===== src/rtl/spi_cmd_receiver_if.sv =====
// SPI pins plus the command-byte outputs of spi_cmd_receiver, bundled for port
// connection. The slave modport is the receiver's view; master is the controller/consumer.
interface spi_cmd_receiver_if;
    logic       sclk;
    logic       cs_n;
    logic       mosi;
    logic       miso;
    logic [7:0] spi_data;
    logic       spi_flag;
    logic       frame_err;
    logic       overrun;

    modport slave (
        input  sclk, cs_n, mosi,
        output miso, spi_data, spi_flag, frame_err, overrun
    );

    modport master (
        output sclk, cs_n, mosi,
        input  miso, spi_data, spi_flag, frame_err, overrun
    );
endinterface


===== src/rtl/spi_cmd_receiver.sv =====
// Mode-0 SPI slave that deserializes command bytes into the clk domain, widens each
// completion into a FLAG_CYCLES-long strobe and echoes the last accepted byte on MISO.
module spi_cmd_receiver #(
    parameter int unsigned FLAG_CYCLES = 4
) (
    input  logic               clk,
    input  logic               reset,
    spi_cmd_receiver_if.slave  spi_if
);

    typedef enum logic [1:0] {
        WAIT_DESEL = 2'd0,
        IDLE       = 2'd1,
        SHIFT      = 2'd2
    } state_t;

    localparam logic [7:0] FLAG_LOAD = 8'(FLAG_CYCLES);

    state_t     r_state;
    state_t     w_state_next;
    logic [2:0] r_sclk_sync;
    logic [2:0] r_cs_sync;
    logic [1:0] r_mosi_sync;
    logic [2:0] r_bit_cnt;
    logic [7:0] r_rx;
    logic [7:0] r_tx;
    logic [7:0] r_echo;
    logic [7:0] r_spi_data;
    logic [7:0] r_flag_cnt;
    logic       r_spi_flag;
    logic       r_err_pend;
    logic       r_frame_err;
    logic       r_overrun;
    logic       r_miso;

    logic [2:0] w_bit_cnt_next;
    logic [7:0] w_rx_next;
    logic [7:0] w_tx_next;
    logic [7:0] w_echo_next;
    logic [7:0] w_data_next;
    logic [7:0] w_flag_cnt_next;
    logic       w_err_pend_next;
    logic       w_overrun_next;
    logic       w_miso_next;

    // cs_n chain resets low so a frame already in progress at reset release is never mistaken for a new one
    always_ff @(posedge clk) begin
        if (reset) begin
            r_sclk_sync <= 3'b000;
            r_cs_sync   <= 3'b000;
            r_mosi_sync <= 2'b00;
        end else begin
            r_sclk_sync <= {r_sclk_sync[1:0], spi_if.sclk};
            r_cs_sync   <= {r_cs_sync[1:0], spi_if.cs_n};
            r_mosi_sync <= {r_mosi_sync[0], spi_if.mosi};
        end
    end

    wire       w_sclk_rise = r_sclk_sync[1] & ~r_sclk_sync[2];
    wire       w_sclk_fall = ~r_sclk_sync[1] & r_sclk_sync[2];
    wire       w_cs_rise   = r_cs_sync[1] & ~r_cs_sync[2];
    wire       w_cs_fall   = ~r_cs_sync[1] & r_cs_sync[2];
    wire [7:0] w_byte      = {r_rx[6:0], r_mosi_sync[1]};
    wire       w_byte_done = (r_state == SHIFT) && w_sclk_rise && (r_bit_cnt == 3'd7);

    // State register
    always_ff @(posedge clk) begin
        if (reset) begin
            r_state <= WAIT_DESEL;
        end else begin
            r_state <= w_state_next;
        end
    end

    // Next-state decode
    always_comb begin
        w_state_next = r_state;
        case (r_state)
            WAIT_DESEL: if (r_cs_sync[1]) w_state_next = IDLE;  else w_state_next = WAIT_DESEL;
            IDLE:       if (w_cs_fall)    w_state_next = SHIFT; else w_state_next = IDLE;
            SHIFT:      if (w_cs_rise)    w_state_next = IDLE;  else w_state_next = SHIFT;
            default:    w_state_next = WAIT_DESEL;
        endcase
    end

    // Datapath and output decode
    always_comb begin
        w_bit_cnt_next  = r_bit_cnt;
        w_rx_next       = r_rx;
        w_tx_next       = r_tx;
        w_echo_next     = r_echo;
        w_data_next     = r_spi_data;
        w_err_pend_next = 1'b0;
        case (r_state)
            IDLE: begin
                if (w_cs_fall) begin
                    w_bit_cnt_next = 3'd0;
                    w_tx_next      = r_echo;
                end else begin
                    w_tx_next      = r_tx;
                end
            end
            SHIFT: begin
                if (w_sclk_rise) begin
                    w_rx_next      = w_byte;
                    w_bit_cnt_next = r_bit_cnt + 3'd1;
                end else begin
                    w_rx_next      = r_rx;
                end
                // The fall right after a completed byte must not shift, or the new echo MSB is lost
                if (w_byte_done) begin
                    w_data_next = w_byte;
                    w_echo_next = w_byte;
                    w_tx_next   = w_byte;
                end else if (w_sclk_fall && (r_bit_cnt != 3'd0)) begin
                    w_tx_next   = {r_tx[6:0], 1'b0};
                end else begin
                    w_tx_next   = r_tx;
                end
                if (w_cs_rise && (w_bit_cnt_next != 3'd0)) begin
                    w_err_pend_next = 1'b1;
                end else begin
                    w_err_pend_next = 1'b0;
                end
            end
            default: begin
                w_bit_cnt_next = r_bit_cnt;
            end
        endcase

        if (w_byte_done) begin
            w_flag_cnt_next = FLAG_LOAD;
        end else if (r_flag_cnt != 8'd0) begin
            w_flag_cnt_next = r_flag_cnt - 8'd1;
        end else begin
            w_flag_cnt_next = r_flag_cnt;
        end

        w_overrun_next = r_overrun | (w_byte_done & r_spi_flag);

        if (w_state_next == SHIFT) begin
            w_miso_next = w_tx_next[7];
        end else begin
            w_miso_next = 1'b0;
        end
    end

    // Datapath registers
    always_ff @(posedge clk) begin
        if (reset) begin
            r_bit_cnt   <= 3'd0;
            r_rx        <= 8'h00;
            r_tx        <= 8'h00;
            r_echo      <= 8'h00;
            r_spi_data  <= 8'h00;
            r_flag_cnt  <= 8'd0;
            r_spi_flag  <= 1'b0;
            r_err_pend  <= 1'b0;
            r_frame_err <= 1'b0;
            r_overrun   <= 1'b0;
            r_miso      <= 1'b0;
        end else begin
            r_bit_cnt   <= w_bit_cnt_next;
            r_rx        <= w_rx_next;
            r_tx        <= w_tx_next;
            r_echo      <= w_echo_next;
            r_spi_data  <= w_data_next;
            r_flag_cnt  <= w_flag_cnt_next;
            r_spi_flag  <= (r_flag_cnt != 8'd0);
            r_err_pend  <= w_err_pend_next;
            r_frame_err <= r_err_pend;
            r_overrun   <= w_overrun_next;
            r_miso      <= w_miso_next;
        end
    end

    assign spi_if.miso      = r_miso;
    assign spi_if.spi_data  = r_spi_data;
    assign spi_if.spi_flag  = r_spi_flag;
    assign spi_if.frame_err = r_frame_err;
    assign spi_if.overrun   = r_overrun;

endmodule


===== src/flat_wrapper.sv =====
// flat-port wrapper written by rule: the top's interface ports become plain ports
module spi_cmd_receiver_flat 
#(
    parameter int unsigned FLAG_CYCLES = 4
)
  (clk, reset, spi_if_sclk, spi_if_cs_n, spi_if_mosi, spi_if_miso, spi_if_spi_data, spi_if_spi_flag, spi_if_frame_err, spi_if_overrun);
  spi_cmd_receiver_if spi_if_i ();
  input  logic clk;
  input  logic reset;
  input wire logic [$bits(spi_if_i.sclk)-1:0] spi_if_sclk;
  input wire logic [$bits(spi_if_i.cs_n)-1:0] spi_if_cs_n;
  input wire logic [$bits(spi_if_i.mosi)-1:0] spi_if_mosi;
  output wire logic [$bits(spi_if_i.miso)-1:0] spi_if_miso;
  output wire logic [$bits(spi_if_i.spi_data)-1:0] spi_if_spi_data;
  output wire logic [$bits(spi_if_i.spi_flag)-1:0] spi_if_spi_flag;
  output wire logic [$bits(spi_if_i.frame_err)-1:0] spi_if_frame_err;
  output wire logic [$bits(spi_if_i.overrun)-1:0] spi_if_overrun;
  assign spi_if_i.sclk = spi_if_sclk;
  assign spi_if_i.cs_n = spi_if_cs_n;
  assign spi_if_i.mosi = spi_if_mosi;
  assign spi_if_miso = spi_if_i.miso;
  assign spi_if_spi_data = spi_if_i.spi_data;
  assign spi_if_spi_flag = spi_if_i.spi_flag;
  assign spi_if_frame_err = spi_if_i.frame_err;
  assign spi_if_overrun = spi_if_i.overrun;
  spi_cmd_receiver #(.FLAG_CYCLES(FLAG_CYCLES)) u_core (.clk(clk), .reset(reset), .spi_if(spi_if_i));
endmodule

===== config.mk =====
export PLATFORM = ihp-sg13g2
export DESIGN_NAME = spi_cmd_receiver_flat
export DESIGN_NICKNAME = d
export VERILOG_FILES = /design/src/rtl/spi_cmd_receiver_if.sv /design/src/rtl/spi_cmd_receiver.sv /design/src/flat_wrapper.sv
export SDC_FILE = /design/constraint.sdc
export NUM_CORES = 1
export LEC_CHECK = 0
export CAP_MARGIN = 20
export CORE_MARGIN = 20
export CORE_UTILIZATION = 60
export CTS_CLUSTER_DIAMETER = 50
export DETAILED_ROUTE_END_ITERATION = 10
export DONT_BUFFER_PORTS = 1
export GPL_ROUTABILITY_DRIVEN = 1
export PLACE_DENSITY = 0.8
export SYNTH_ARGS = -nofsm -noshare
export SYNTH_HDL_FRONTEND = slang
export SYNTH_SLANG_ARGS = --single-unit

===== constraint.sdc =====
create_clock -name clk -period 1.15 [get_ports clk]
set_input_delay 0.0575 -clock clk [delete_from_list [all_inputs] [get_ports clk]]
set_output_delay 0.0575 -clock clk [all_outputs]
set_load 0.02 [all_outputs]

==> results of run 1 <==
## path summary, 6_finish.rpt
check,slack [ps],cells past startpoint,endpoint,start
min,50,2,u_core.r_flag_cnt[6]$_SDFFE_PP0P_,reset
min reg2reg,260,1,u_core.r_cs_sync[1]$_SDFF_PP0_,u_core.r_cs_sync[0]$_SDFF_PP0_
max reg2reg,90,5,u_core.r_tx[6]$_SDFFE_PP0P_,u_core.r_bit_cnt[0]$_SDFFE_PP0P_
max,90,5,u_core.r_tx[6]$_SDFFE_PP0P_,u_core.r_bit_cnt[0]$_SDFFE_PP0P_
## cells in the final DEF, fill, tap and decap left out, drive strengths merged
cell         instances
nor4                 2
nand3                3
nand2b               6
dfrbpq              49
and2                 7
nand2               32
and4                 4
nor2                18
or4                  1
buf                 32
nor2b               15
nand4                7
dlygate4sd3          4
tiehi               49
nand3b               2
or3                  1
inv                 13
xnor2                1
a22oi                5
a21oi               32
nor3                 8
o21ai                7
and3                 6
or2                  2
a221oi              10
## power groups by stage
stage                     combinational (mW)  sequential [mW]  clock, mW
after floorplan                        0.242             2.51          0
after global placement                 0.262             2.53          0
after detailed placement               0.270             2.53          0
after CTS                              0.292             2.50      0.700
after global routing                   0.351             2.51      0.761
final                                  0.303             2.50      0.680
## registers in the layout (all words and copies together) (netlist names)
signal,cells
u_core.r_flag_cnt,8
u_core.r_tx,8
u_core.spi_if.spi_data,8
u_core.r_rx,7
u_core.r_bit_cnt,3
u_core.r_cs_sync,3
u_core.r_sclk_sync,3
u_core.r_mosi_sync,2
u_core.r_state,2
u_core.r_err_pend,1
u_core.spi_if.frame_err,1
u_core.spi_if.miso,1
u_core.spi_if.overrun,1
u_core.spi_if.spi_flag,1
## cell families after synthesis
family / count (synthesis)
AO/OA/AOI/OAI: 54
XOR/XNOR: 1
buffers and inverters: 16
flip-flops: 49
other: 1
AND/OR/NAND/NOR: 114
## area by class of cell
| class | count | area, sq um | share of cell area [%] |
|---|---|---|---|
| clock buffer | 9 | 131 | 2.71 |
| timing repair buffer | 27 | 236 | 4.90 |
| inverter | 6 | 32.7 | 0.678 |
| sequential | 49 | 2400 | 49.9 |
| clock inverter | 7 | 38.1 | 0.792 |
| tie | 49 | 356 | 7.39 |
| multi-input combinational | 169 | 1620 | 33.7 |
## worst max-delay path, cell delays in order (launching register included)
cell and delay, ps:
dfrbpq_1 220, or3_1 220, buf_1 140, and3_1 120, a221oi_1 160, a21oi_1 90
## routing by layer
metal   track usage, %  part of all wire [%]
Metal2            15.6                    55
Metal3            9.39                    43
Metal4          0.0615                   2.2
Metal5               0                     0
## repair_timing
action	CTS	global route
endpoints found under the hold margin	42	0
setup endpoints to repair	0	13
setup buffers	0	3
resized for setup	0	1
hold buffers	4	0
==> impl_metrics.yaml, run 1 <==
synth:
  ys_seq_elements: 49
  yosys_warnings: 1
  yosys-top-cells-area: "dfrbpq_1, a21oi_1, nand2_1"
  synthXorXnorAreaFrac_pct: 0.351
  avgSynthCellArea_sq_um: 17.6
  synth_comb_area_leader: "simple AND/OR/NAND/NOR gates"
  synth.most_common_cell: "dfrbpq_1"
  ys_types: 29
  synthMuxAreaShare_pct: 0
  synth_top_area_share_pct: 58.0
  synth.cell_area_sq_mm: 0.00414
  synth_top_area_cell: "dfrbpq_1"
  synthSimpleGateAreaFrac_pct: 25.4
  synth-compound-area-share_pct: 13.4
  netlist_instances: 235
  ys_seq_area_share_pct: 58.0
  synthTopCellsByCount: "dfrbpq_1, a21oi_1, nand2_1, nor2_1, nor2b_1"
  ys.flop_type: "dfrbpq_1"
routing:
  vias: 1811
  ant_nets: 0
  metal2_length_mm: 3.56
  drc: 0
  routed-wl-metal3_mm: 2.78
  initialDrtViolationCount: 125
  routed_wl_mm: 6.49
  wl_per_cell_microns: 20.5
  metal4WireLength_microns: 146
  firstDrtPassIters: 4
  vias_per_cell: 5.73
power:
  p_seq_share_pct: 71.8
  cellLeakagePower_nw: 127
  p_per_area_mw_per_mm2: 723
  power_mw: 3.48
  p_switching_mw: 0.614
  swShare_pct: 17.6
  clock_power_share_pct: 19.5
  vdd_ir_drop_max_mv: 5.36
  combPwrFrac_pct: 8.7
  intPower_mw: 2.87
finish:
  antenna_cells: 0
  postLayoutCellArea_sq_mm: 0.00481
  nets: 316
  fill_cells: 296
  fin_util_pct: 73.4
  syn_to_final_growth_pct: 16.3
  fin_cells: 316
  drive_gt1_share_pct: 5.70
timing:
  rsz0062_at_grt: "false"
  fin_crit_sh_pct: 92.6
  period_needed_ps: 1060
  max_slew_margin_pct: 89.3
  tightest_slew_ps: 269
  drv_fanout: 0
  totalNegativeSetupSlack_ps: 0
  setup_viol: 0
  slew_violations: 0
  setup_ws_ps: 85.4
  finClkSkew_ps: 4.13
  max_freq_mhz: 939
  hold_viol_final: 0
  hold_slack_ps: 46.2
setup_path:
  start_kind: "flop"
  required_ps: 1260
  cp_max_fo: 6
  critPathKind: "reg2reg"
  worstSetupEndpointType: "flop"
  crit_arrival_ps: 1180
placed_design:
  dp_slack_ps: 79.8
  dpl_cell_area_sq_mm: 0.00451
  hpwl_mm: 4.57
  portBuffers: 0
  gp_congestion: 0.490
  dpl.cell_count: 286
grt:
  grt_pass1_vias: 1752
  overflow: 0
  antenna_found_initial: 0
  grt_max_degree: 43
  grt_pass1_wl_mm: 10.5
  grt_usage_pct: 6.07
cts:
  htree_levels: 3
  cts_tree: "done"
  clk_path_buf_depth: 2
  cts.clk_slew.worst_paths_ps: 50
  cts_made_buffers: 9
  numClockSinks: 49
  clock_latency_ps: 230
  cts_root_buffer: "buf_4"
floorplan:
  io_pins: 17
  die-area_sq_mm: 0.0151
  die_h_microns: 123
  rows: 21
  dieWidth_microns: 123
  coreArea_sq_mm: 0.00655
  start_util_pct: 63.2
  taps: 0
job:
  maxCapViolCount: 0
run_status:
  outcome: "finished clean"
hold_path:
  worstHoldPathType: "in2reg"
No activity file was read; power rests on OpenSTA's default activity.
==> run 2: changes to the inputs <==
--- a/config.mk
+++ b/config.mk
@@ -5,6 +5,7 @@
 export SDC_FILE = /design/constraint.sdc
 export NUM_CORES = 1
 export LEC_CHECK = 0
+export ABC_AREA = 1
 export CAP_MARGIN = 20
 export CORE_MARGIN = 20
 export CORE_UTILIZATION = 60
==> run 2 against run 1 <==
The flow now finishes with violations (negative hold slack). Power rose by 3.2%. Sequential cell count did not move. Utilization rose by 3.0 points. Critical path depth rose by 5. Clock-buffer cell count did not move. Design area rose by 4.7%. Worst setup slack got worse by 13 ps. Highest routed layer unchanged.
==> impl_metrics.yaml, run 2 <==
run_status:
  outcome: "finished, violations left"
  violations: "negative hold slack"
cts:
  cts_root_buffer: "buf_4"
  htree_levels: 3
  cts_tree: "done"
  numClockSinks: 49
  clk_path_buf_depth: 2
  cts.clk_slew.worst_paths_ps: 50
  cts_hold_buf: 10
  cts_made_buffers: 9
  clock_latency_ps: 230
synth:
  ys_types: 21
  yosys-top-cells-area: "dfrbpq_1, nand2_1, nor2_1"
  synth-compound-area-share_pct: 7.29
  synth_top_area_share_pct: 57.4
  avgSynthCellArea_sq_um: 15.6
  synthTopCellsByCount: "nand2_1, dfrbpq_1, nor2_1, inv_1, a21oi_1"
  ys_seq_elements: 49
  synth.most_common_cell: "nand2_1"
  ys_seq_area_share_pct: 57.4
  synthSimpleGateAreaFrac_pct: 27.3
  synthXorXnorAreaFrac_pct: 2.43
  ys.flop_type: "dfrbpq_1"
  synth.cell_area_sq_mm: 0.00418
  synth_top_area_cell: "dfrbpq_1"
  synthMuxAreaShare_pct: 0
  netlist_instances: 268
  yosys_warnings: 1
  synth_comb_area_leader: "simple AND/OR/NAND/NOR gates"
floorplan:
  dieWidth_microns: 123
  die_h_microns: 123
  start_util_pct: 63.4
  rows: 21
  coreArea_sq_mm: 0.00659
  taps: 0
  die-area_sq_mm: 0.0152
  io_pins: 17
routing:
  initialDrtViolationCount: 103
  firstDrtPassIters: 4
  vias: 1777
  drc: 0
  vias_per_cell: 4.94
  ant_nets: 0
  routed_wl_mm: 6.52
  wl_per_cell_microns: 18.1
timing:
  hold_slack_ps: -127
  finClkSkew_ps: 6.64
  drv_fanout: 0
  tightest_slew_ps: 172
  slew_violations: 0
  max_slew_margin_pct: 93.2
  hold_viol_final: 18
  period_needed_ps: 1080
  max_freq_mhz: 928
  totalNegativeSetupSlack_ps: 0
  setup_viol: 0
  fin_crit_sh_pct: 93.7
setup_path:
  required_ps: 1270
  crit_arrival_ps: 1190
  cp_max_fo: 8
  start_kind: "flop"
  reg2reg_slack_ps: 70
  r2r_end: "u_core.r_tx[4]$_SDFFE_PP0P_"
  critPathKind: "reg2reg"
  reg2reg_from: "u_core.r_state[1]$_SDFF_PP0_"
  reg2regPathDepth: 10
  worstSetupEndpointType: "flop"
placed_design:
  hpwl_mm: 4.79
  portBuffers: 0
  gp_congestion: 0.516
power:
  cellLeakagePower_nw: 120
  p_per_area_mw_per_mm2: 713
  vdd_ir_drop_max_mv: 6.81
  power_mw: 3.59
hold_path:
  worstHoldPathType: "in2reg"
  hold_start: "reset"
  hold-path-cell-count: 1
  hold_end: "u_core.spi_if.spi_data[4]$_SDFFE_PP0P_"
grt:
  grt_pass1_wl_mm: 10.7
  antenna_found_initial: 0
  grt_pass1_vias: 1783
  grt_usage_pct: 6.22
  overflow: 0
  grt_max_degree: 29
finish:
  drive_gt1_share_pct: 7.50
  syn_to_final_growth_pct: 20.6
  nets: 360
  fill_cells: 304
  antenna_cells: 0
  layout_commonest_cell: "nand2_1"
  final_cell_mix: "nand2_1, tiehi, dfrbpq_1, nor2_1, inv_1"
job:
  maxCapViolCount: 0
run 2: stage by stage:
step | setup WS [ps] | utilization [%] | std cells | area, sq um
final | 72.3 | 76.5 | 360 | 5040
after global routing | -13.4 | 76.5 | 360 | 5040
after CTS | 9.00 | 75.6 | 356 | 4990
after detailed placement | -5.85 | 70.4 | 328 | 4640
after global placement | 71.2 | 70.4 | 328 | 4640
after floorplan | 165 | - | 316 | 4530
run 2: timing repair:
item | CTS | global route
resized for setup | 0 | 6
setup buffers | 2 | 4
endpoints found under the hold margin | 28 | 18
endpoints found under the setup margin | 6 | 20
pin swaps | 1 | 2
run 2: layout make-up:
| cell class | instances | area, sq um | area share, % |
|---|---|---|---|
| multi-input combinational | 181 | 1560 | 30.9 |
| sequential | 49 | 2400 | 47.6 |
| clock buffer | 9 | 131 | 2.59 |
| clock inverter | 7 | 38.1 | 0.756 |
| tie | 49 | 356 | 7.05 |
| timing repair buffer | 35 | 390 | 7.74 |
| inverter | 30 | 169 | 3.35 |
run 2: worst max-delay path, cell delays in order, from the launching register on:
cell      delay, ps
dfrbpq_1        180
inv_1            60
nor2_2          120
buf_8           110
nand3_1          80
nand2_1          80
nor2_2           60
buf_2           120
nand2_1          50
nand2_1          50
nor2_1           50
run 2: logic make-up (layout without fill, tap and decap cells):
| logic type | count (synthesis) | count (layout) |
|---|---|---|
| other | 1 | 49 |
| DFF | 49 | 49 |
| AOI/OAI and AO/OA | 33 | 33 |
| xor gates and xnor gates | 7 | 7 |
| buffers and inverters | 37 | 81 |
| and+or+nand+nor | 141 | 141 |
run 2: worst max-delay path by stage:
stage / from / to / slack (ps) / cells after the start
2_1_floorplan: u_core.r_sclk_sync[1]$_SDFF_PP0_ / u_core.r_tx[2]$_SDFFE_PP0P_ / 160 / 8
3_3_place_gp: u_core.r_sclk_sync[1]$_SDFF_PP0_ / u_core.r_flag_cnt[6]$_SDFFE_PP0P_ / 70 / 8
3_5_place_dp: u_core.r_sclk_sync[1]$_SDFF_PP0_ / u_core.r_tx[4]$_SDFFE_PP0P_ / -6 / 9
4_1_cts: u_core.r_sclk_sync[1]$_SDFF_PP0_ / u_core.r_tx[4]$_SDFFE_PP0P_ / 9 / 9
5_1_grt: u_core.r_state[1]$_SDFF_PP0_ / u_core.r_tx[4]$_SDFFE_PP0P_ / -10 / 10
6_report: u_core.r_state[1]$_SDFF_PP0_ / u_core.r_tx[4]$_SDFFE_PP0P_ / 70 / 10
run 2: metal layers:
| metal | vias up | global-route usage (%) | wire length [microns] |
|---|---|---|---|
| Metal5 | - | 0 | 0 |
| Metal4 | 0 | 0.337 | 129 |
| Metal3 | 19 | 9.06 | 2630 |
| Metal2 | 746 | 16.5 | 3760 |
| Metal1 | 1012 | - | - |
run 2: report_power, final:
part           total [mW]  internal, mW  switching [mW]
registers            2.52          2.47          0.0491
clock network       0.682         0.307           0.376
logic               0.394         0.175           0.218
==> run 3: changes to the inputs <==
--- a/config.mk
+++ b/config.mk
@@ -7,13 +7,15 @@
 export LEC_CHECK = 0
 export ABC_AREA = 1
 export CAP_MARGIN = 20
+export CELL_PAD_IN_SITES_DETAIL_PLACEMENT = 1
+export CELL_PAD_IN_SITES_GLOBAL_PLACEMENT = 1
 export CORE_MARGIN = 20
-export CORE_UTILIZATION = 60
+export CORE_UTILIZATION = 49
 export CTS_CLUSTER_DIAMETER = 50
 export DETAILED_ROUTE_END_ITERATION = 10
 export DONT_BUFFER_PORTS = 1
 export GPL_ROUTABILITY_DRIVEN = 1
-export PLACE_DENSITY = 0.8
+export PLACE_DENSITY_LB_ADDON = 0.1
 export SYNTH_ARGS = -nofsm -noshare
 export SYNTH_HDL_FRONTEND = slang
 export SYNTH_SLANG_ARGS = --single-unit
==> run 3 against run 2 <==
The run now ends clean. Clock skew down 1.2 ps. Sequential share of layout area up 0.43 points. Power up 1.7%. Hold slack better by 180 ps. Critical path type unchanged. Critical endpoint is now u_core.r_tx[1]$_SDFFE_PP0P_. Largest power group unchanged.
==> impl_metrics.yaml, run 3 (synthesized netlist as in run 2, its figures left out) <==
cts:
  htree_levels: 3
  clock_latency_ps: 240
  cts_tree: "done"
  cts_root_buffer: "buf_4"
  clk_path_buf_depth: 2
  numClockSinks: 49
  cts_made_buffers: 9
  cts.clk_slew.worst_paths_ps: 50
routing:
  ant_nets: 0
  vias_per_cell: 4.98
  firstDrtPassIters: 4
  wl_per_cell_microns: 20.7
  metal2_length_mm: 4.19
  metal4WireLength_microns: 111
  routed_wl_mm: 7.39
  vias: 1779
  initialDrtViolationCount: 71
  routed-wl-metal3_mm: 3.08
  drc: 0
grt:
  antenna_found_initial: 0
  grt_usage_pct: 6.04
  overflow: 0
  grt_max_degree: 28
  grt_pass1_vias: 1882
  grt_pass1_wl_mm: 11.6
placed_design:
  portBuffers: 0
  hpwl_mm: 5.14
  gp_congestion: 0.485
timing:
  hold_viol_final: 0
  period_needed_ps: 1130
  finClkSkew_ps: 5.42
  max_freq_mhz: 887
  rsz0062_at_grt: "true"
  drv_fanout: 0
  max_slew_margin_pct: 92.2
  tightest_slew_ps: 197
  slew_violations: 0
  fin_crit_sh_pct: 98.0
  hold_slack_ps: 54.6
  setup_viol: 0
setup_path:
  start_kind: "flop"
  worstSetupEndpointType: "flop"
  cp_max_fo: 4
  crit_arrival_ps: 1250
  r2r_end: "u_core.r_tx[1]$_SDFFE_PP0P_"
  reg2reg_from: "u_core.r_sclk_sync[1]$_SDFF_PP0_"
  reg2reg_slack_ps: 20
  reg2regPathDepth: 9
  crit_end: "u_core.r_tx[1]$_SDFFE_PP0P_"
  required_ps: 1270
  setup.worst_path.start: "u_core.r_sclk_sync[1]$_SDFF_PP0_"
  critPathKind: "reg2reg"
finish:
  fin_util_pct: 62.3
  nets: 357
  syn_to_final_growth_pct: 19.4
  drive_gt1_share_pct: 10.1
  antenna_cells: 0
  final_cell_mix: "nand2_1, dfrbpq_1, tiehi, nor2_1, inv_1"
run_status:
  outcome: "finished clean"
hold_path:
  hold_start: "reset"
  worstHoldPathType: "in2reg"
floorplan:
  coreArea_sq_mm: 0.00801
  start_util_pct: 52.2
  die-area_sq_mm: 0.0175
  io_pins: 17
  die_h_microns: 132
  dieWidth_microns: 132
  rows: 23
  taps: 0
power:
  vdd_ir_drop_max_mv: 11.9
  p_per_area_mw_per_mm2: 732
  cellLeakagePower_nw: 172
job:
  maxCapViolCount: 0
-- run 3: layout make-up --
cell class / instances / area [sq um]
Multi-Input combinational cell: 181 / 1570
Fill cell: 553 / 3020
Clock inverter: 7 / 38.1
Timing Repair Buffer: 32 / 325
Tie cell: 49 / 356
Sequential cell: 49 / 2400
Clock buffer: 9 / 131
Inverter: 30 / 169
-- run 3: critical path, stage by stage (launching register included) --
cell,delay (ps)
dfrbpq_1,210
inv_2,50
nor2_2,60
nand3_1,100
nor3_2,190
buf_2,140
buf_1,70
nor3_1,40
nor2_1,100
nor2b_1,60
-- run 3: worst min path at each step --
stage	end	slack (ps)	cells past startpoint
5_1_grt	u_core.r_tx[0]$_SDFFE_PP0P_	40	2
3_5_place_dp	u_core.r_mosi_sync[0]$_SDFF_PP0_	120	1
2_1_floorplan	u_core.r_cs_sync[0]$_SDFF_PP0_	150	1
3_3_place_gp	u_core.r_mosi_sync[0]$_SDFF_PP0_	120	1
4_1_cts	u_core.r_tx[6]$_SDFFE_PP0P_	40	3
6_report	u_core.r_tx[6]$_SDFFE_PP0P_	50	3
-- run 3: per-layer routing --
| metal | GRT usage (%) | up-vias | share of wire (%) |
|---|---|---|---|
| Metal5 | 0 | - | 0 |
| Metal4 | 0 | 0 | 1.5 |
| Metal3 | 9.29 | 12 | 42 |
| Metal2 | 15.7 | 757 | 57 |
| Metal1 | - | 1010 | - |
-- run 3: repair_timing --
item | CTS | global route
setup endpoints to repair | 3 | 30
hold endpoints to repair | 28 | 0
hold buffers | 4 | 0
pin swaps | 1 | 2
gates resized for setup | 1 | 14
setup buffers | 3 | 4
-- run 3: stage by stage --
stage	power [mW]	TNS, ps	worst slack [ps]	std cells	area, sq um
2_1_floorplan	2.84	0	165	316	4530
3_3_place_gp	2.92	0	7.01	327	4640
3_5_place_dp	2.94	-19.6	-9.79	327	4640
4_1_cts	3.67	0	5.31	350	4900
5_1_grt	3.80	-117	-46.9	357	4990
6_report	3.66	0	22.7	357	4990
-- run 3: report_power, final --
part           total (mW)  internal (mW)  switching [mW]
clock               0.702          0.307           0.395
sequential           2.52           2.47          0.0558
combinational       0.431          0.176           0.256
